The PDK used here is ASAP7 with modified .lib files: the timing, capacitance and power values were changed, while the .lef, .gds and wire RC files are unchanged. All results below are for the modified .lib, and differ from what the original PDK gives.

### config.mk
export PLATFORM = asap7
export DESIGN_NAME = uart_tx_cfg
export DESIGN_NICKNAME = d
export VERILOG_FILES = /design/src/rtl/uart_tx_cfg.sv
export SDC_FILE = /design/constraint.sdc
export NUM_CORES = 1
export LEC_CHECK = 0
export ABC_AREA = 1
export BC_NLDM_LIB_FILES = /design/modified/asap7sc7p5t_AO_RVT_FF_nldm_211120.lib /design/modified/asap7sc7p5t_INVBUF_RVT_FF_nldm_220122.lib /design/modified/asap7sc7p5t_OA_RVT_FF_nldm_211120.lib /design/modified/asap7sc7p5t_SIMPLE_RVT_FF_nldm_211120.lib /design/modified/asap7sc7p5t_SEQ_RVT_FF_nldm_220123.lib
export BUFFER_PORTS_ARGS = -buffer_cell BUFx3_ASAP7_75t_R
export CORE_MARGIN = 0.5
export CORE_UTILIZATION = 50
export CORNER = BC
export DETAILED_ROUTE_END_ITERATION = 8
export GPL_ROUTABILITY_DRIVEN = 0
export PLACE_DENSITY = 0.74
export SLEW_MARGIN = 20
export SYNTH_ARGS = -nofsm -noshare
export SYNTH_HDL_FRONTEND = slang
export SYNTH_SLANG_ARGS = --single-unit
### constraint.sdc
# times in ps, capacitances in fF
create_clock -name clock -period 590 [get_ports clock]
set_clock_uncertainty 5 [all_clocks]
set_input_delay 29.5 -clock clock [delete_from_list [all_inputs] [get_ports clock]]
set_output_delay 29.5 -clock clock [all_outputs]
set_load 5 [all_outputs]
### src/rtl/uart_tx_cfg.sv
// rtl/uart_tx_cfg.sv - configurable UART transmitter with ready/valid input
// Divisor, length, parity and stop count are clamped and latched at accept.
module uart_tx_cfg #(
  parameter int DATA_BITS = 8,
  parameter int DIV_WIDTH = 16
) (
  input  logic                 clock,
  input  logic                 reset,
  input  logic [DIV_WIDTH-1:0] i_clks_per_bit,
  input  logic [3:0]           i_num_bits,
  input  logic [1:0]           i_parity,
  input  logic                 i_two_stop,
  input  logic                 i_data_avail,
  input  logic [DATA_BITS-1:0] i_data_byte,
  output logic                 o_ready,
  output logic                 o_active,
  output logic                 o_tx,
  output logic                 o_done
);

  typedef enum logic [2:0] {
    S_IDLE,
    S_START,
    S_DATA,
    S_PARITY,
    S_STOP1,
    S_STOP2
  } state_t;

  state_t               state, state_next;
  logic [DIV_WIDTH-1:0] bit_cnt, cnt_next;
  logic [3:0]           bit_idx, idx_next;
  logic [DIV_WIDTH-1:0] cpb_q;
  logic [3:0]           nb_q;
  logic                 par_en_q, par_q, two_stop_q;
  logic [DATA_BITS-1:0] data_sh, data_next;
  logic                 tx_q, tx_next, done_q;

  logic [DIV_WIDTH-1:0] cpb_clamp;
  logic [3:0]           nb_clamp;
  logic [DATA_BITS-1:0] data_masked;
  logic                 accept, bit_end;

  assign cpb_clamp = (i_clks_per_bit < DIV_WIDTH'(2)) ? DIV_WIDTH'(2) : i_clks_per_bit;
  assign nb_clamp  = (i_num_bits < 4'd5)             ? 4'd5 :
                     (i_num_bits > 4'(DATA_BITS))    ? 4'(DATA_BITS) : i_num_bits;

  // Unused upper bits are zeroed so the parity XOR covers only transmitted bits.
  always_comb begin
    data_masked = '0;
    for (int i = 0; i < DATA_BITS; i++) begin
      data_masked[i] = (i < int'(nb_clamp)) ? i_data_byte[i] : 1'b0;
    end
  end

  assign accept  = i_data_avail && (state == S_IDLE);
  assign bit_end = (bit_cnt == cpb_q - DIV_WIDTH'(1));

  always_comb begin
    state_next = state;
    cnt_next   = bit_cnt;
    idx_next   = bit_idx;
    data_next  = data_sh;
    if (state == S_IDLE) begin
      if (accept) begin
        state_next = S_START;
        cnt_next   = '0;
        idx_next   = '0;
      end
    end else if (bit_end) begin
      cnt_next = '0;
      case (state)
        S_START: begin
          state_next = S_DATA;
          idx_next   = '0;
        end
        S_DATA: begin
          if (bit_idx == nb_q - 4'd1) begin
            state_next = par_en_q ? S_PARITY : S_STOP1;
          end else begin
            idx_next  = bit_idx + 4'd1;
            data_next = data_sh >> 1;
          end
        end
        S_PARITY: state_next = S_STOP1;
        S_STOP1:  state_next = two_stop_q ? S_STOP2 : S_IDLE;
        default:  state_next = S_IDLE;
      endcase
    end else begin
      cnt_next = bit_cnt + DIV_WIDTH'(1);
    end
  end

  // Line level is chosen from the next state so o_tx can be a plain register.
  always_comb begin
    tx_next = 1'b1;
    case (state_next)
      S_START:  tx_next = 1'b0;
      S_DATA:   tx_next = data_next[0];
      S_PARITY: tx_next = par_q;
      default:  tx_next = 1'b1;
    endcase
  end

  always_ff @(posedge clock) begin
    if (reset) begin
      state      <= S_IDLE;
      bit_cnt    <= '0;
      bit_idx    <= '0;
      cpb_q      <= '0;
      nb_q       <= '0;
      par_en_q   <= 1'b0;
      par_q      <= 1'b0;
      two_stop_q <= 1'b0;
      data_sh    <= '0;
      tx_q       <= 1'b1;
      done_q     <= 1'b0;
    end else begin
      state   <= state_next;
      bit_cnt <= cnt_next;
      bit_idx <= idx_next;
      tx_q    <= tx_next;
      done_q  <= (state != S_IDLE) && (state_next == S_IDLE);
      if (accept) begin
        cpb_q      <= cpb_clamp;
        nb_q       <= nb_clamp;
        par_en_q   <= (i_parity == 2'b01) || (i_parity == 2'b10);
        par_q      <= (^data_masked) ^ (i_parity == 2'b10);
        two_stop_q <= i_two_stop;
        data_sh    <= data_masked;
      end else begin
        data_sh <= data_next;
      end
    end
  end

  assign o_ready  = (state == S_IDLE);
  assign o_active = (state != S_IDLE);
  assign o_tx     = tx_q;
  assign o_done   = done_q;

endmodule
### asap7_excerpts/config.mk
# From asap7/config.mk (excerpt)
# A value set with ?= is a default, which the design's own settings replace.
export DONT_USE_CELLS          = *x1p*_ASAP7* *xp*_ASAP7*
export DONT_USE_CELLS          += SDF* ICG*
export PLACE_DENSITY ?= 0.60
export MIN_ROUTING_LAYER       ?= M2
export MIN_CLK_ROUTING_LAYER   ?= M4
export MAX_ROUTING_LAYER       ?= M7
### asap7_excerpts/tech.lef
# From asap7/lef/asap7_tech_1x_201209.lef (excerpt)
LAYER M1
  TYPE ROUTING ;
  DIRECTION VERTICAL ;
  PITCH 0.036 ;
  WIDTH 0.018 ;
END M1
LAYER M2
  TYPE ROUTING ;
  DIRECTION HORIZONTAL ;
  WIDTH 0.018 ;
  PITCH 0.045 0.036 ;
END M2
LAYER M3
  TYPE ROUTING ;
  DIRECTION VERTICAL ;
  PITCH 0.036 ;
  WIDTH 0.018 ;
END M3
LAYER M4
  TYPE ROUTING ;
  DIRECTION HORIZONTAL ;
  PITCH 0.048 ;
  WIDTH 0.024 ;
END M4
LAYER M5
  TYPE ROUTING ;
  DIRECTION VERTICAL ;
  PITCH 0.048 ;
  WIDTH 0.024 ;
END M5
LAYER M6
  TYPE ROUTING ;
  DIRECTION HORIZONTAL ;
  PITCH 0.064 ;
  WIDTH 0.032 ;
END M6
LAYER M7
  TYPE ROUTING ;
  DIRECTION VERTICAL ;
  PITCH 0.064 ;
  WIDTH 0.032 ;
  TYPE ROUTING ;
  DIRECTION VERTICAL ;
END M7
# From asap7/lef/asap7sc7p5t_28_R_1x_220121a.lef (excerpt)
SITE asap7sc7p5t
  CLASS CORE ;
  SIZE 0.054 BY 0.270 ;
END asap7sc7p5t
### asap7_excerpts/setRC.tcl
# From asap7/setRC.tcl (excerpt)
# kohm/um and fF/um, for estimates until the routed wires are extracted.
set_layer_rc -layer M2 -resistance 4.62311E-02 -capacitance 1.84542E-01
set_layer_rc -layer M3 -resistance 3.63251E-02 -capacitance 1.53955E-01
set_layer_rc -layer M4 -resistance 2.03083E-02 -capacitance 1.89434E-01
set_layer_rc -layer M5 -resistance 1.93005E-02 -capacitance 1.71593E-01
set_layer_rc -layer M6 -resistance 1.18619E-02 -capacitance 1.76146E-01
set_layer_rc -layer M7 -resistance 1.25311E-02 -capacitance 1.47030E-01
set_wire_rc -signal -resistance 3.23151E-02 -capacitance 1.73323E-01
set_wire_rc -clock -resistance 5.13971E-02 -capacitance 1.44549E-01
### asap7_excerpts/modified/cells.lib
/* Modified .lib (not the original ASAP7 values) */
/* An excerpt, not the whole library; the values are the modified ones that the flow read. It holds,
   for a selection of cell families, the type with the most total area after synthesis of the first
   run. Some cells of the worst setup path after synthesis of the first run are included. Delay
   tables are given for some arcs of that path, cut to the rows and columns near its slews and
   loads. Further tables are examples, with their first few index points only. Units and nominal
   conditions, the same in each file, are given once. Everything else is left out. */
/* /design/modified/asap7sc7p5t_AO_RVT_FF_nldm_211120.lib (modified) */
library (asap7sc7p5t_AO_RVT_FF_nldm_211120) {
  delay_model : table_lookup;
  capacitive_load_unit (1,ff);
  leakage_power_unit : "1pW";
  time_unit : "1ps";
  voltage_unit : "1V";
  nom_voltage : 0.77;
  lu_table_template (delay_template_7x7_x1) {
    variable_1 : input_net_transition;
    variable_2 : total_output_net_capacitance;
  }
  cell (AO21x1_ASAP7_75t_R) {
    area : 0.08748;
    leakage_power () {
      value : 130.404;
    }
    pin (Y) {
      direction : output;
      function : "(A1 * A2) + (B)";
      max_capacitance : 46.08;
      timing () {
        related_pin : "A1";
        timing_sense : positive_unate;
        timing_type : combinational;
        cell_rise (delay_template_7x7_x1) {
          index_1 ("5, 10, 20");
          index_2 ("0.72, 1.44");
          values ( \
            "24.1188, 28.5682", \
            "25.8361, 30.2928", \
            "28.6795, 33.2177" \
          );
        }
      }
    }
    pin (A1) {
      direction : input;
      capacitance : 0.818411;
    }
    pin (A2) {
      direction : input;
      capacitance : 0.837108;
    }
    pin (B) {
      direction : input;
      capacitance : 0.837491;
    }
  }
}
/* /design/modified/asap7sc7p5t_INVBUF_RVT_FF_nldm_220122.lib (modified) */
library (asap7sc7p5t_INVBUF_RVT_FF_nldm_211120) {
  lu_table_template (delay_template_7x7_x1) {
    variable_1 : input_net_transition;
    variable_2 : total_output_net_capacitance;
  }
  cell (BUFx2_ASAP7_75t_R) {
    area : 0.0729;
    leakage_power () {
      value : 97.416;
    }
    pin (Y) {
      direction : output;
      function : "A";
      max_capacitance : 92.16;
    }
    pin (A) {
      direction : input;
      capacitance : 0.600124;
    }
  }
  cell (BUFx6f_ASAP7_75t_R) {
    area : 0.1458;
    pin (Y) {
      direction : output;
      function : "A";
      max_capacitance : 184.32;
      timing () {
        related_pin : "A";
        timing_sense : positive_unate;
        timing_type : combinational;
        cell_rise (delay_template_7x7_x1) {
          index_1 ("80, 160, 320");
          index_2 ("5.76, 11.52");
          values ( \
            "42.2181, 47.4227", \
            "51.7954, 57.2922", \
            "62.5417, 68.7303" \
          );
        }
      }
    }
    pin (A) {
      direction : input;
      capacitance : 1.38649;
    }
  }
  cell (INVx1_ASAP7_75t_R) {
    area : 0.04374;
    leakage_power () {
      value : 41.4226;
    }
    pin (Y) {
      direction : output;
      function : "!A";
      max_capacitance : 46.08;
      timing () {
        related_pin : "A";
        timing_sense : negative_unate;
        timing_type : combinational;
        cell_rise (delay_template_7x7_x1) {
          index_1 ("5, 10");
          index_2 ("0.72, 1.44");
          values ( \
            "8.90614, 12.2926", \
            "11.4406, 15.1763" \
          );
        }
      }
    }
    pin (A) {
      direction : input;
      capacitance : 1.0119;
    }
  }
}
/* /design/modified/asap7sc7p5t_OA_RVT_FF_nldm_211120.lib (modified) */
library (asap7sc7p5t_OA_RVT_FF_nldm_211120) {
  lu_table_template (delay_template_7x7_x1) {
    variable_1 : input_net_transition;
    variable_2 : total_output_net_capacitance;
  }
  power_lut_template (power_template_7x7_x1) {
    variable_1 : input_transition_time;
    variable_2 : total_output_net_capacitance;
  }
  cell (OA21x2_ASAP7_75t_R) {
    area : 0.10206;
    leakage_power () {
      value : 206.004;
    }
    pin (Y) {
      direction : output;
      function : "(A1 * B) + (A2 * B)";
      max_capacitance : 92.16;
      internal_power () {
        related_pin : "B";
        when : "(!A1 * A2)";
        rise_power (power_template_7x7_x1) {
          index_1 ("5, 10");
          index_2 ("1.44, 2.88");
          values ( \
            "0.212256, 0.222079", \
            "0.206488, 0.215659" \
          );
        }
      }
    }
    pin (A1) {
      direction : input;
      capacitance : 0.630724;
    }
    pin (A2) {
      direction : input;
      capacitance : 0.66146;
    }
    pin (B) {
      direction : input;
      capacitance : 0.649047;
    }
  }
  cell (OAI21x1_ASAP7_75t_R) {
    area : 0.11664;
    pin (Y) {
      direction : output;
      function : "(!A1 * !A2) + (!B)";
      max_capacitance : 46.08;
      timing () {
        related_pin : "A2";
        timing_sense : negative_unate;
        timing_type : combinational;
        cell_fall (delay_template_7x7_x1) {
          index_1 ("20, 40, 80, 160");
          index_2 ("11.52, 23.04");
          values ( \
            "34.2236, 59.7107", \
            "38.7987, 64.221", \
            "46.4827, 73.153", \
            "57.7502, 88.3748" \
          );
        }
      }
    }
    pin (A1) {
      direction : input;
      capacitance : 1.26399;
    }
    pin (A2) {
      direction : input;
      capacitance : 1.1005;
    }
    pin (B) {
      direction : input;
      capacitance : 1.40647;
    }
  }
}
/* /design/modified/asap7sc7p5t_SIMPLE_RVT_FF_nldm_211120.lib (modified) */
library (asap7sc7p5t_SIMPLE_RVT_FF_nldm_250407) {
  lu_table_template (delay_template_7x7) {
    variable_1 : input_net_transition;
    variable_2 : total_output_net_capacitance;
  }
  power_lut_template (power_template_7x7) {
    variable_1 : input_transition_time;
    variable_2 : total_output_net_capacitance;
  }
  cell (AND3x1_ASAP7_75t_R) {
    area : 0.08748;
    cell_leakage_power : 61.903;
    leakage_power () {
      value : 61.903;
    }
    pin (Y) {
      direction : output;
      function : "(A * B * C)";
      max_capacitance : 46.08;
      timing () {
        related_pin : "A";
        timing_sense : positive_unate;
        timing_type : combinational;
        cell_rise (delay_template_7x7) {
          index_1 ("5, 10");
          index_2 ("0.72, 1.44, 2.88");
          values ( \
            "30.4654, 35.4168, 43.8716", \
            "32.8941, 37.818, 46.2597" \
          );
        }
      }
    }
    pin (A) {
      direction : input;
      capacitance : 0.888518;
    }
    pin (B) {
      direction : input;
      capacitance : 0.832928;
    }
    pin (C) {
      direction : input;
      capacitance : 0.877767;
    }
  }
  cell (NAND2x1_ASAP7_75t_R) {
    area : 0.08748;
    cell_leakage_power : 102.232;
    leakage_power () {
      value : 102.232;
    }
    pin (Y) {
      direction : output;
      function : "(!A) + (!B)";
      max_capacitance : 46.08;
      internal_power () {
        related_pin : "B";
        rise_power (power_template_7x7) {
          index_1 ("5, 10");
          index_2 ("0.72, 1.44");
          values ( \
            "0.32115, 0.351121", \
            "0.292908, 0.318911" \
          );
        }
      }
    }
    pin (A) {
      direction : input;
      capacitance : 1.4782;
    }
    pin (B) {
      direction : input;
      capacitance : 1.48035;
    }
  }
  cell (NAND2x2_ASAP7_75t_R) {
    area : 0.1458;
    pin (Y) {
      direction : output;
      function : "(!A) + (!B)";
      max_capacitance : 92.16;
      timing () {
        related_pin : "B";
        timing_sense : negative_unate;
        timing_type : combinational;
        cell_rise (delay_template_7x7) {
          index_1 ("40, 80, 160");
          index_2 ("1.44, 2.88, 5.76, 11.52, 23.04");
          values ( \
            "25.3249, 32.1536, 43.1428, 60.3565, 89.4199", \
            "34.6042, 43.6128, 58.0416, 80.6625, 115.338", \
            "48.9522, 60.5885, 79.7347, 109.661, 155.312" \
          );
        }
      }
    }
    pin (A) {
      direction : input;
      capacitance : 2.87575;
    }
    pin (B) {
      direction : input;
      capacitance : 3.04381;
    }
  }
  cell (NOR2x1_ASAP7_75t_R) {
    area : 0.08748;
    cell_leakage_power : 91.7458;
    leakage_power () {
      value : 91.7458;
    }
    pin (Y) {
      direction : output;
      function : "(!A * !B)";
      max_capacitance : 46.08;
    }
    pin (A) {
      direction : input;
      capacitance : 1.24196;
    }
    pin (B) {
      direction : input;
      capacitance : 1.25878;
    }
  }
  cell (NOR2x2_ASAP7_75t_R) {
    area : 0.1458;
    pin (Y) {
      direction : output;
      function : "(!A * !B)";
      max_capacitance : 92.16;
      timing () {
        related_pin : "B";
        timing_sense : negative_unate;
        timing_type : combinational;
        cell_rise (delay_template_7x7) {
          index_1 ("40, 80");
          index_2 ("1.44, 2.88");
          values ( \
            "22.2368, 29.1214", \
            "28.1916, 37.2544" \
          );
        }
      }
    }
    pin (A) {
      direction : input;
      capacitance : 2.40347;
    }
    pin (B) {
      direction : input;
      capacitance : 2.5383;
    }
  }
  cell (OR4x1_ASAP7_75t_R) {
    area : 0.10206;
    cell_leakage_power : 129.068;
    leakage_power () {
      value : 129.068;
    }
    pin (Y) {
      direction : output;
      function : "(A) + (B) + (C) + (D)";
      max_capacitance : 46.08;
      timing () {
        related_pin : "A";
        timing_sense : positive_unate;
        timing_type : combinational;
        cell_rise (delay_template_7x7) {
          index_1 ("5, 10");
          index_2 ("0.72, 1.44, 2.88");
          values ( \
            "20.541, 24.7821, 32.7361", \
            "23.4759, 27.7222, 35.6994" \
          );
        }
      }
    }
    pin (A) {
      direction : input;
      capacitance : 0.729192;
    }
    pin (B) {
      direction : input;
      capacitance : 0.681146;
    }
    pin (C) {
      direction : input;
      capacitance : 0.679691;
    }
    pin (D) {
      direction : input;
      capacitance : 0.699792;
    }
  }
  cell (XOR2x2_ASAP7_75t_R) {
    area : 0.16038;
    cell_leakage_power : 203.459;
    leakage_power () {
      value : 203.459;
    }
    pin (Y) {
      direction : output;
      function : "(A * !B) + (!A * B)";
      max_capacitance : 92.16;
      timing () {
        related_pin : "A";
        timing_sense : non_unate;
        timing_type : combinational;
        cell_rise (delay_template_7x7) {
          index_1 ("5, 10");
          index_2 ("1.44, 2.88");
          values ( \
            "33.5634, 37.3197", \
            "35.6954, 39.4577" \
          );
        }
      }
    }
    pin (A) {
      direction : input;
      capacitance : 1.25474;
    }
    pin (B) {
      direction : input;
      capacitance : 1.36299;
    }
  }
}
/* /design/modified/asap7sc7p5t_SEQ_RVT_FF_nldm_220123.lib (modified) */
library (asap7sc7p5t_SEQ_RVT_FF_nldm_220123) {
  lu_table_template (delay_template_7x7) {
    variable_1 : input_net_transition;
    variable_2 : total_output_net_capacitance;
  }
  power_lut_template (passive_power_template_7x1) {
    variable_1 : input_transition_time;
  }
  cell (DFFHQNx1_ASAP7_75t_R) {
    area : 0.2916;
    leakage_power () {
      value : 244.131;
    }
    pin (QN) {
      direction : output;
      function : "IQN";
      max_capacitance : 46.08;
      timing () {
        related_pin : "CLK";
        timing_sense : non_unate;
        timing_type : rising_edge;
        cell_fall (delay_template_7x7) {
          index_1 ("5, 10");
          index_2 ("2.88, 5.76");
          values ( \
            "69.83, 84.7148", \
            "72.3996, 87.2827" \
          );
        }
      }
    }
    pin (CLK) {
      direction : input;
      capacitance : 0.51679;
      internal_power () {
        when : "(!D * !QN)";
        fall_power (passive_power_template_7x1) {
          index_1 ("5, 10");
          values ( \
            "0.58395, 0.579237" \
          );
        }
      }
    }
    pin (D) {
      direction : input;
      capacitance : 0.615136;
    }
    ff (IQN,IQNN) {
      clocked_on : "CLK";
      next_state : "!D";
    }
  }
}
Results with the modified .lib:
---- Use of the excerpt's cells after synthesis of the first run ----
instances and area
  library cell                   number  area (sq um)
  DFFHQNx1                       56      16.330
  OA21x2                         62      6.328
  NAND2x1                        43      3.762
  OAI21x1                        30      3.499
  XOR2x2                         20      3.208
  INVx1                          69      3.018
  NOR2x1                         34      2.974
  AND3x1                         24      2.100
  BUFx2                          21      1.531
  AO21x1                         11      0.962
  NAND2x2                        5       0.729
  NOR2x2                         5       0.729
  OR4x1                          5       0.510
  BUFx6f                         1       0.146
  types not in the excerpt (19)  85      11.372
  total                          471     57.197

---- Cell delays on the worst setup path before layout of the first run ----
OpenSTA, ideal clock, no wires.
launch
  kind .................................... reg2reg
  clock arrival at the launching flip-flop .. 0.0 ps
arc by arc
  library cell  timing arc  edge in and out  input transition (ps)  fanout  load (fF)  arc delay (ps)  arrival at the output (ps)
  DFFHQNx1      CLK to QN   rise to fall     0.0                    3       5.23       79.4            79.4
  NAND2x2       A to Y      fall to rise     60.1                   7       8.97       65.5            144.9
  NOR2x2        A to Y      rise to fall     80.1                   3       6.48       56.9            201.8
  NAND2x2       B to Y      fall to rise     67.5                   5       7.82       60.9            262.7
  NOR3x2        B to Y      rise to fall     73.6                   1       2.53       43.7            306.4
  NOR2x2        B to Y      fall to rise     47.0                   1       2.54       28.8            335.2
  NOR2x2        B to Y      rise to fall     37.7                   2       4.99       34.8            370.0
  NAND2x2       B to Y      fall to rise     40.9                   5       5.66       43.1            413.1
  OAI21x1       A2 to Y     rise to fall     54.1                   7       11.68      41.9            454.9
  NAND2x2       B to Y      fall to rise     80.3                   9       7.81       66.2            521.1
  BUFx6f        A to Y      rise to rise     81.5                   10      10.28      46.5            567.6
  OA21x2        A1 to Y     rise to rise     26.0                   1       0.62       22.1            589.7
  OA21x2        A1 to Y     rise to rise     7.5                    1       0.62       16.7            606.4
end of the path
  arrival ................................. 606.4 ps
  required time ........................... 559.5 ps
  setup slack ............................. -46.9 ps

Results with the modified .lib:
==> summary.md, run 1 <==
| Metric | Value |
|---|---|
| Max rail drop VDD | `between 2000 and 3000 µV` |
| Largest family of logic cells by synthesized area | `simple AND/OR/NAND/NOR gates` |
| Startpoint types | `register` |
| Clock latency on the worst-skew pair | `about 81 ps` |
| Drt total wl | `roughly 1100 µm` |
| Worst hold margin | `3.81 ps` |
| Unique cell type count in the Yosys netlist | `33` |
| GRT Total Usage | `about a tenth` |
| Yosys warns | `1` |
| Die Wd | `11.7 µm` |
| Initial core utilization | `between 50% and 60%` |
| # IOs | `38` |
| Worst Setup Path Type | `reg -> reg` |
| CTS tree | `done` |
| Fill count | `579` |
| Fin nets | `about 610` |
| Setup TNS | `0 ps` |
| Clock Pin Slew Worst Setup and Hold Paths | `~39 ps` |
| Vias in the first global route | `a little over 4000` |
| Min Tclk post-route | `approximately 580 ps` |
| Standard-cell rows | `39` |
| # clock sinks | `56` |
| Async set-reset flop share out of synthesis | `0%` |
| Fin crit share | `98.2%` |
| Worst Slack Setup Final | `between 10 and 15 ps` |
| Fin. max-slew vios | `0` |
| Drt drc | `0` |
| Global-route M4 utilization | `2.44%` |
| Final Hold Viols | `0` |
| Clock root buffer master | `BUFx4` |
| Setup slack at placement | `5.70 ps` |
| Simple-gate share of the synthesized area | `27.4%` |
| Clk buf depth | `2` |
| Avg Cell Area, Syn | `around 0.12 µm²` |
| Vias | `4150` |
| Number of max-cap violations | `0` |
| M3 Resource Use GR | `about 22%` |
| PD cells | `5640 mW/mm²` |
| Post-DRT Antenna Nets | `0` |
| RSZ-0062 raised after global routing | `true` |
| Synthesized flop and latch total | `56` |
| Die ar. | `137 µm²` |
| Setup-failing EPs final | `0` |
| Status | `finished, final reports clean` |
| Post-route cell area | `68.1 µm²` |
| Layout cell share with drive strength beyond 1 | `a little under half` |
| Static leakage | `approximately 65 nW` |
| WL/cell | `1.65 µm` |
| HP Class | `in -> reg` |
| Compound-Gate Fraction of Synth Area | `between 20 and 30%` |
| WP data arrival | `641 ps` |
| Seq/Total Area, Yosys | `roughly 29%` |
| CP max FO | `15` |
| M2 Resource Use GR | `21.7%` |
| Vias per cell | `around 6.4` |
| Area post-placement | `63.0 µm²` |
| First-pass GRT wire length | `about 1800 µm` |
| Fraction of the mapped netlist area in adder cells | `0%` |
| H-tree depth | `2` |
| Antenna diodes | `0` |
| Worst Reg-to-Reg Cells | `14` |
| WP data required | `652 ps` |
| Max Clock Freq | `around 1700 MHz` |
| GRT busiest layer | `M3` |
| Core Box Area | `around 110 µm²` |
| Worst-Margin Slew | `between 200 and 250 ps` |
| Cells after Synth | `471` |
| Synth Cell Area | `57.2 µm²` |
| DP HPWL | `777 µm` |
| Area Overhead vs Synth | `19.0%` |
| Total power | `384 µW` |
| Crit. End Element | `register` |
| Die Ht | `roughly 12 µm` |
| Hold depth | `5` |
| Xor/xnor share of the synthesized area | `8.13%` |
| TritonRoute pass-1 iters | `3` |
| Post-synth top flop | `DFFHQNx1` |
| Number of port buffers | `37` |
| Net Count, Synth | `505` |
| GRT Residual Overflow | `0` |
| Pin count of the biggest net entering global routing | `48` |
| Iter 0 DRT Violations | `79` |
| Max_slew headroom | `about 30%` |
| CTS Buf Count | `5` |
-- state kept, by name, indices dropped and copies added, names as in the netlist --
register and flops:
bit_cnt 16, cpb_q 16, data_sh 8, bit_idx 4, nb_q 4, state 3
o_done 1, o_tx 1, par_en_q 1, par_q 1, two_stop_q 1
-- cell usage in the layout (no fill, tap or decap), types with 17 or more instances in the layout --
cell type	n
BUFx3	63
XOR2x2	20
INVx1	67
BUFx2	53
NOR2x1	34
OAI21x1	30
NAND2x1	42
OA211x2	17
AND3x1	24
DFFHQNx1	54
OA21x2	62
-- critical path, stage by stage (launching register included) --
cell,delay [ps]
DFFHQNx2,95
NAND2x2,42
BUFx3,45
XOR2x2,43
NOR2x1,18
OAI21x1,20
NOR2x1,24
NAND2x1,37
NOR2x2,38
NAND2x2,30
OAI21x1,28
NAND2x2,41
BUFx6f,45
OA21x2,26
OA21x2,17
-- per-layer routing --
metal	up-vias	routed length [µm]
M3	154	568
M1	1749	-
M6	0	0
M5	0	19
M7	-	0
M4	26	66
M2	2221	417
-- through the flow --
| stage | utilization (%) | std cells |
|---|---|---|
| after floorplan | - | 471 |
| after global placement | 56.2 | 584 |
| after detailed placement | 56.2 | 584 |
| after CTS | 60.1 | 642 |
| after global routing | 60.8 | 651 |
| final | 60.8 | 651 |
-- Yosys cell counts (all sizes together) (2+ instances only) --
library cell	instances	area share, %
AND4	2	0.36
DFFHQN	56	29
OA21	62	11
NAND2	48	7.9
NOR2	39	6.5
BUF	24	3.3
OA211	17	3.5
OA31	4	1.5
XNOR2	9	2.5
OAI22	6	1.5
AND2	13	2.1
AOI21	3	0.61
XOR2	20	5.6
AOI211	3	0.92
AO21	11	1.7
OAI21	30	6.1
NOR3	11	3.3
OR3	3	0.46
NAND3	7	2.0
OR4	5	0.89
INV	71	5.5
AND3	24	3.7
-- final cells by class --
cell class	instances	area (µm²)	area share, %
multi-input cells	320	35.9	52.7
clock buffers	5	0.510	0.749
flip-flops and latches	56	16.4	24.0
repair buffers	118	9.67	14.2
inverters	71	3.19	4.69
well taps	78	2.27	3.34
clock inverters	3	0.175	0.257
-- logic make-up after synthesis --
group	count (synthesis)
flops	56
buf+inv	95
compound gates	137
simple gates	154
xor+xnor	29
-- timing repair --
action                                  CTS  global route
hold buffers                             50             3
gates resized for setup                   0             1
setup buffers                             0             6
hold endpoints to repair                 30             3
endpoints found under the setup margin    0            19
-- report_power, final --
part | internal, mW | switching, mW
Sequential | 0.125 | 0.0114
Combinational | 0.0832 | 0.0890
Clock | 0.0263 | 0.0493
Total | 0.234 | 0.150
-- final timing paths --
| path | from | slack [ps] | endpoint |
|---|---|---|---|
| min | i_data_byte[2] | 4 | data_sh[2] |
| max reg2reg | cpb_q[1] | 11 | bit_idx[2] |
| min reg2reg | data_sh[0] | 71 | o_tx |
| max | cpb_q[1] | 11 | bit_idx[2] |
No activity file was read; power rests on OpenSTA's default activity.
==> run 2, diff against run 1 <==
--- a/config.mk
+++ b/config.mk
@@ -8,12 +8,14 @@
 export ABC_AREA = 1
 export BC_NLDM_LIB_FILES = /design/modified/asap7sc7p5t_AO_RVT_FF_nldm_211120.lib /design/modified/asap7sc7p5t_INVBUF_RVT_FF_nldm_220122.lib /design/modified/asap7sc7p5t_OA_RVT_FF_nldm_211120.lib /design/modified/asap7sc7p5t_SIMPLE_RVT_FF_nldm_211120.lib /design/modified/asap7sc7p5t_SEQ_RVT_FF_nldm_220123.lib
 export BUFFER_PORTS_ARGS = -buffer_cell BUFx3_ASAP7_75t_R
+export CELL_PAD_IN_SITES_DETAIL_PLACEMENT = 1
+export CELL_PAD_IN_SITES_GLOBAL_PLACEMENT = 1
 export CORE_MARGIN = 0.5
-export CORE_UTILIZATION = 50
+export CORE_UTILIZATION = 43
 export CORNER = BC
 export DETAILED_ROUTE_END_ITERATION = 8
 export GPL_ROUTABILITY_DRIVEN = 0
-export PLACE_DENSITY = 0.74
+export PLACE_DENSITY = 0.79
 export SLEW_MARGIN = 20
 export SYNTH_ARGS = -nofsm -noshare
 export SYNTH_HDL_FRONTEND = slang
Results with the modified .lib:
==> run 2 against run 1 <==
Sequential share of layout area is 0.16 points lower. Worst hold slack worse by 0.73 ps. Core utilization is 8.0 points lower. Design area is 0.66% higher. Wire length is 13% higher. Register-to-register slack better by 2 ps. Sequential power hardly changed. Highest routed layer unchanged. Fmax is 0.35% higher. Combinational power hardly changed. First-iteration DRC count is 65% lower. Largest cell class unchanged.
==> summary.md, run 2 (synthesized netlist as in run 1, its figures left out) <==
| Metric | Value |
|---|---|
| Status | `finished, final reports clean (unchanged)` |
| Clock Pin Slew Worst Setup and Hold Paths | `38 ps (was 39 ps)` |
| Post-DRT Antenna Nets | `0 (unchanged)` |
| GRT Total Usage | `10.1% (about the same)` |
| Max Clock Freq | `1730 MHz (about the same)` |
| Fin nets | `606 (unchanged)` |
| Setup-failing EPs final | `0 (unchanged)` |
| Max_slew headroom | `27.7% (was 29.7%)` |
| Number of port buffers | `37 (unchanged)` |
| CTS Buf Count | `5 (unchanged)` |
| Fin. max-slew vios | `0 (unchanged)` |
| Standard-cell rows | `42 (was 39)` |
| Final Hold Viols | `0 (unchanged)` |
| Clock latency on the worst-skew pair | `81 ps (about the same)` |
| CP max FO | `17 (was 15)` |
| Max rail drop VDD | `2190 µV (was 2770 µV)` |
| CTS tree | `done (unchanged)` |
| TritonRoute pass-1 iters | `3 (unchanged)` |
| Die ar. | `157 µm² (was 137 µm²)` |
| R2R setup slack | `13 ps (was 11 ps)` |
| Layout Cells excl Fill | `657 (was 651)` |
| Pin count of the biggest net entering global routing | `48 (unchanged)` |
| GRT Residual Overflow | `0 (unchanged)` |
| FF+latch area | `16.4 µm² (unchanged)` |
| Hold depth | `5 (unchanged)` |
| Iter 0 DRT Violations | `28 (was 79)` |
| Antenna diodes | `0 (unchanged)` |
| Total power | `399 µW (was 384 µW)` |
| Static leakage | `65.5 nW (was 65.1 nW)` |
| Worst-Margin Slew | `231 ps (was 225 ps)` |
| Reg-to-reg startpoint | `cpb_q[0] (was cpb_q[1])` |
| Crit. End Element | `register (unchanged)` |
| RSZ-0062 raised after global routing | `true (unchanged)` |
| Fill count | `942 (was 579)` |
| Fin crit share | `97.8% (was 98.2%)` |
| Startpoint types | `register (unchanged)` |
| Vias | `4233 (was 4150)` |
| Final Util | `52.8% (was 60.8%)` |
| Hold path endpoint | `data_sh[1] (was data_sh[2])` |
| Inst Count DP | `590 (was 584)` |
| # clock sinks | `56 (unchanged)` |
| WP data arrival | `635 ps (was 641 ps)` |
| Number of max-cap violations | `0 (unchanged)` |
| Worst Setup Path Type | `reg -> reg (unchanged)` |
| Most frequent cells in the layout | `66 x INVx1, 65 x BUFx3, 62 x OA21x2 (was 67 x INVx1, 63 x BUFx3, 62 x OA21x2)` |
| PD cells | `5820 mW/mm² (was 5640 mW/mm²)` |
| Die Ht | `12.5 µm (was 11.7 µm)` |
| Layout cell share with drive strength beyond 1 | `47.5% (was 47.1%)` |
| Reg2Reg Capture Point | `bit_cnt[6] (was bit_idx[2])` |
| Clock root buffer master | `BUFx4 (unchanged)` |
| Top flop regs | `bit_cnt: 16 flops, cpb_q: 16 flops, data_sh: 8 flops (unchanged)` |
| Vias in the first global route | `4265 (was 4076)` |
| H-tree depth | `2 (unchanged)` |
| Multi-input combinational cell area | `36.0 µm² (was 35.9 µm²)` |
| Vias per cell | `6.44 (was 6.37)` |
| DP HPWL | `844 µm (was 777 µm)` |
| Initial core utilization | `44.1% (was 51.1%)` |
| Most common cell after layout, fill and taps aside | `INVx1 (unchanged)` |
| WP data required | `648 ps (was 652 ps)` |
| First-pass GRT wire length | `1980 µm (was 1780 µm)` |
| Worst Reg-to-Reg Cells | `13 (was 14)` |
| Min Tclk post-route | `577 ps (was 579 ps)` |
| Die Wd | `12.5 µm (was 11.7 µm)` |
| # IOs | `38 (unchanged)` |
| HP Class | `in -> reg (unchanged)` |
| Clk buf depth | `2 (unchanged)` |
| Hold path startpoint | `i_data_byte[1] (was i_data_byte[2])` |
| WL/cell | `1.85 µm (was 1.65 µm)` |
| Drt drc | `0 (unchanged)` |
| Area Overhead vs Synth | `19.8% (was 19.0%)` |
| Core Box Area | `130 µm² (was 112 µm²)` |
| Drt total wl | `1210 µm (was 1070 µm)` |
-- run 2: repair_timing --
| action | CTS | global route |
|---|---|---|
| resized for setup | 0 | 4 |
| endpoints found under the hold margin | 30 | 1 |
| setup buffers | 0 | 8 |
| endpoints found under the setup margin | 0 | 21 |
| hold buffers | 50 | 1 |
-- run 2: how the worst max path moves through the flow --
stage,from,endpoint,cells after the start
floorplan,cpb_q[1],bit_idx[3],12
global placement,cpb_q[1],data_sh[4],13
detailed placement,cpb_q[1],data_sh[4],13
CTS,cpb_q[3],bit_cnt[6],11
global route,cpb_q[3],o_done,14
finish,cpb_q[0],bit_cnt[6],13
-- run 2: cell type report --
class	instances	share of cell area, %
Sequential cell	56	23.9
Tap cell	84	3.57
Multi-Input combinational cell	320	52.5
Timing Repair Buffer	118	14.1
Clock buffer	7	1.19
Inverter	71	4.66
Clock inverter	1	0.0851
-- run 2: critical path, cell delays in order, from the launching register on --
cell	delay, ps
DFFHQNx2	98
NAND2x2	40
BUFx6f	37
XOR2x2	43
NOR2x2	17
OAI21x1	22
NOR2x1	26
NAND2x1	39
NOR2x2	38
NAND2x2	32
OAI21x1	25
NAND2x2	41
BUFx6f	46
AND4x1	47
-- run 2: metrics by stage --
step,hold WS [ps],setup TNS [ps],instance area (µm²),setup slack [ps]
global route,0.975,-10.7,68.5,-5.65
global placement,45.0,0,63.1,10.6
floorplan,25.7,-619,57.3,-45.4
finish,3.08,0,68.5,12.8
detailed placement,45.2,0,63.1,2.62
CTS,0.545,0,67.6,1.13
-- run 2: power by group --
| group | total [mW] | switching (mW) | internal [mW] |
|---|---|---|---|
| Combinational | 0.175 | 0.0915 | 0.0835 |
| Clock | 0.0885 | 0.0477 | 0.0408 |
| Sequential | 0.135 | 0.0105 | 0.125 |
-- run 2: layer usage --
metal	vias up	global-route usage [%]	wire, µm
M1	1749	-	-
M4	23	1.85	51
M5	0	2.63	26
M3	129	22.7	657
M7	-	0	0
M2	2332	21.4	478
M6	0	0	0
==> run 3, diff against run 2 <==
--- a/config.mk
+++ b/config.mk
@@ -5,7 +5,7 @@
 export SDC_FILE = /design/constraint.sdc
 export NUM_CORES = 1
 export LEC_CHECK = 0
-export ABC_AREA = 1
+export ABC_AREA = 0
 export BC_NLDM_LIB_FILES = /design/modified/asap7sc7p5t_AO_RVT_FF_nldm_211120.lib /design/modified/asap7sc7p5t_INVBUF_RVT_FF_nldm_220122.lib /design/modified/asap7sc7p5t_OA_RVT_FF_nldm_211120.lib /design/modified/asap7sc7p5t_SIMPLE_RVT_FF_nldm_211120.lib /design/modified/asap7sc7p5t_SEQ_RVT_FF_nldm_220123.lib
 export BUFFER_PORTS_ARGS = -buffer_cell BUFx3_ASAP7_75t_R
 export CELL_PAD_IN_SITES_DETAIL_PLACEMENT = 1
Results with the modified .lib:
==> run 3 against run 2 <==
Total power fell by 3.4%. Core utilization barely moved. Sequential share of layout area rose by 0.12 points. Non-clock buffer count rose by 6. Global-route usage rose by 0.75 points. Flip-flop and latch count did not move. Setup slack got worse by 12 ps. Sequential power fell by 3%. Die area fell by 1.2%. Area after synthesis fell by 1.3%. Register-to-register slack got worse by 12 ps. Synthesized cell count fell by 6.2%. Critical path type unchanged.
==> summary.md, run 3 <==
| Metric | Value |
|---|---|
| Status | `finished, final reports clean (unchanged)` |
| Min Tclk post-route | `590 ps (was 577 ps)` |
| Max rail drop VDD | `2040 µV (was 2190 µV)` |
| Clock root buffer master | `BUFx4 (unchanged)` |
| Setup slack at placement | `-5.03 ps (was 2.62 ps)` |
| Static leakage | `67.1 nW (was 65.5 nW)` |
| Total power | `385 µW (was 399 µW)` |
| Worst Setup SP | `cpb_q[1] (was cpb_q[0])` |
| Yosys warns | `1 (unchanged)` |
| Standard-cell rows | `42 (unchanged)` |
| WL/cell | `2.11 µm (was 1.85 µm)` |
| Clk buf depth | `2 (unchanged)` |
| Most common cell after layout, fill and taps aside | `BUFx3 (was INVx1)` |
| Drt drc | `0 (unchanged)` |
| Hold path startpoint | `reset (was i_data_byte[1])` |
| M3 wire len | `699 µm (was 657 µm)` |
| Vias in the first global route | `4275 (was 4265)` |
| R2R setup slack | `0.3 ps (was 13 ps)` |
| Fin crit share | `99.9% (was 97.8%)` |
| DRT M2 WL | `520 µm (was 478 µm)` |
| WP data required | `647 ps (was 648 ps)` |
| Die Ht | `12.5 µm (about the same)` |
| Crit. End Element | `register (unchanged)` |
| Post-DRT Antenna Nets | `0 (unchanged)` |
| Comb pwr share | `38.6% (was 43.9%)` |
| DP HPWL | `967 µm (was 844 µm)` |
| GRT Residual Overflow | `0 (unchanged)` |
| Clock Pin Slew Worst Setup and Hold Paths | `39 ps (was 38 ps)` |
| Fin. max-slew vios | `0 (unchanged)` |
| Layout cell share with drive strength beyond 1 | `52.1% (was 47.5%)` |
| Pin count of the biggest net entering global routing | `44 (was 48)` |
| Die ar. | `155 µm² (was 157 µm²)` |
| CTS tree | `done (unchanged)` |
| Avg Cell Area, Syn | `0.128 µm² (was 0.121 µm²)` |
| First-pass GRT wire length | `2100 µm (was 1980 µm)` |
| Sw Pwr | `129 µW (was 150 µW)` |
| Cells after Synth | `442 (was 471)` |
| Clock latency on the worst-skew pair | `79 ps (was 81 ps)` |
| Vias per cell | `7.11 (was 6.44)` |
| CTS Buf Count | `5 (unchanged)` |
| H-tree depth | `2 (unchanged)` |
| PD cells | `5640 mW/mm² (was 5820 mW/mm²)` |
| Most frequent cells in the layout | `79 x BUFx3, 53 x DFFHQNx1, 42 x BUFx2 (was 66 x INVx1, 65 x BUFx3, 62 x OA21x2)` |
| RSZ-0062 raised after global routing | `true (unchanged)` |
| Worst Slack Setup Final | `0.327 ps (was 12.8 ps)` |
| Int Power | `256 µW (was 249 µW)` |
| CP max FO | `6 (was 17)` |
| Hold depth | `3 (was 5)` |
| Clock power share | `27.5% (was 22.2%)` |
| Unique cell type count in the Yosys netlist | `44 (was 33)` |
| Drt total wl | `1330 µm (was 1210 µm)` |
| Synthesized flop and latch total | `56 (unchanged)` |
| Crit-path slowest cell | `OR4x2 (was DFFHQNx2)` |
| Synth area leader | `DFFHQNx1 (unchanged)` |
| TritonRoute pass-1 iters | `3 (unchanged)` |
| Async set-reset flop share out of synthesis | `0% (unchanged)` |
| Net Count, Synth | `476 (was 505)` |
| Worst Reg-to-Reg Cells | `8 (was 13)` |
| Top flop regs | `bit_cnt: 16 flops, cpb_q: 16 flops, data_sh: 8 flops (unchanged)` |
| Commonest cells post-synth | `56 x DFFHQNx1, 37 x INVx1, 31 x NAND2x1 (was 69 x INVx1, 62 x OA21x2, 56 x DFFHQNx1)` |
| Slowest stage delay, CP | `99 ps (was 98 ps)` |
| Synth Cell Area | `56.4 µm² (was 57.2 µm²)` |
| Fin nets | `578 (was 606)` |
| Area Overhead vs Synth | `21.0% (was 19.8%)` |
| Reg-to-reg startpoint | `cpb_q[1] (was cpb_q[0])` |
| Max_slew headroom | `42.8% (was 27.7%)` |
| Startpoint types | `register (unchanged)` |
| Initial core utilization | `43.7% (was 44.1%)` |
| CP dominant cell by count | `AND4x2 (was NAND2x2)` |
| Highest metal used | `M5 (unchanged)` |
| Inst Count DP | `573 (was 590)` |
| Seq pwr share | `33.9% (about the same)` |
| Vias | `4471 (was 4233)` |
| Worst Setup Path Type | `reg -> reg (unchanged)` |
| Post-synth top flop | `DFFHQNx1 (unchanged)` |
| Core Box Area | `129 µm² (was 130 µm²)` |
| # clock sinks | `56 (unchanged)` |
| Worst path cell trace | `AND4x2, AND4x2, XNOR2x2, OR5x1, OR4x2, AO21x2, NAND2x1, AND3x2 (was NAND2x2, BUFx6f, XOR2x2, NOR2x2, OAI21x1, NOR2x1, NAND2x1, NOR2x2, NAND2x2, OAI21x1, NAND2x2, BUFx6f, AND4x1)` |
| Count leader, synth | `DFFHQNx1 (was INVx1)` |
| GRT Total Usage | `10.9% (was 10.1%)` |
| Setup-failing EPs final | `0 (unchanged)` |
| Seq/Total Area, Yosys | `28.9% (was 28.5%)` |
| Reg2Reg Capture Point | `bit_idx[0] (was bit_cnt[6])` |
| Number of max-cap violations | `0 (unchanged)` |
| Die Wd | `12.5 µm (about the same)` |
| WP data arrival | `647 ps (was 635 ps)` |
| Share of the synthesized area in the top cell type | `28.9% (was 28.5%)` |
| Max Clock Freq | `1700 MHz (was 1730 MHz)` |
| Layout Cells excl Fill | `629 (was 657)` |
| Hold path endpoint | `bit_cnt[1] (was data_sh[1])` |
| # IOs | `38 (unchanged)` |
| Worst-Margin Slew | `183 ps (was 231 ps)` |
| Final Hold Viols | `0 (unchanged)` |
| Iter 0 DRT Violations | `85 (was 28)` |
| M4 wire length | `89 µm (was 51 µm)` |
| Number of port buffers | `37 (unchanged)` |
| HP Class | `in -> reg (unchanged)` |
| Switching share of power | `33.4% (was 37.5%)` |
| Antenna diodes | `0 (unchanged)` |
| Top post-synthesis cells by area | `DFFHQNx1 29%, XNOR2x2 6.3%, OA21x2 5.2%, OA211x2 5.2%, NAND2x1 4.8% (was DFFHQNx1 29%, OA21x2 11%, NAND2x1 6.6%, OAI21x1 6.1%, XOR2x2 5.6%)` |
## run 3: worst max-delay path, delay by kind of cell (launching register included)
family	cells	cell delay, ps
xor gates and xnor gates	1	46
DFF	1	79
AOI/OAI and AO/OA	1	66
and+or+nand+nor	6	374
## run 3: metrics by stage
| stage | instance area (µm²) | utilization (%) | hold slack, ps | TNS (ps) |
|---|---|---|---|---|
| final | 68.3 | 52.8 | 1.01 | 0 |
| after global routing | 68.3 | 52.8 | 1.99 | -45.4 |
| after CTS | 67.5 | 52.3 | 1.27 | 0 |
| after detailed placement | 63.1 | 48.8 | 50.8 | -5.03 |
| after global placement | 63.1 | 48.8 | 50.0 | 0 |
| after floorplan | 56.5 | - | 32.1 | -52.3 |
## run 3: layout make-up
class | count | area, µm²
well taps | 84 | 2.45
inverters | 37 | 1.62
flip-flops and latches | 56 | 16.4
clock buffers | 8 | 1.14
multi-input cells | 320 | 36.2
fillers | 906 | 60.9
repair buffers | 124 | 10.5
## run 3: kinds of logic (layout without fill, tap and decap cells)
| group | count (synthesis) | in the layout | share of synthesized area (%) |
|---|---|---|---|
| XOR/XNOR | 35 | 35 | 9.95 |
| AND/OR/NAND/NOR | 174 | 174 | 30.3 |
| buffers and inverters | 66 | 169 | 7.57 |
| AO/OA/AOI/OAI | 111 | 111 | 23.3 |
| flip-flops | 56 | 56 | 28.9 |
## run 3: how the worst max path moves through the flow
stage / endpoint / slack [ps]
floorplan: bit_idx[0] / -21
global placement: o_done / 5
detailed placement: o_done / -5
CTS: bit_idx[0] / 0.6
global route: bit_cnt[12] / -9
finish: bit_idx[0] / 0.3
## run 3: power groups by stage
stage	registers (mW)	logic (mW)	clock network, mW
5_1_grt	0.131	0.153	0.111
3_5_place_dp	0.135	0.135	0
2_1_floorplan	0.134	0.110	0
4_1_cts	0.130	0.143	0.107
6_report	0.131	0.149	0.106
3_3_place_gp	0.134	0.134	0
## run 3: routing by layer
metal	up-vias	GRT usage [%]
M5	0	2.07
M2	2452	24.8
M3	223	23.6
M6	0	0
M7	-	0
M4	24	1.82
M1	1772	-
## run 3: timing repair
| item | CTS | global route |
|---|---|---|
| pin swaps | 2 | 10 |
| setup buffers | 2 | 5 |
| endpoints found under the hold margin | 34 | 0 |
| endpoints found under the setup margin | 3 | 14 |
| hold buffers | 41 | 0 |
| gates resized for setup | 6 | 5 |
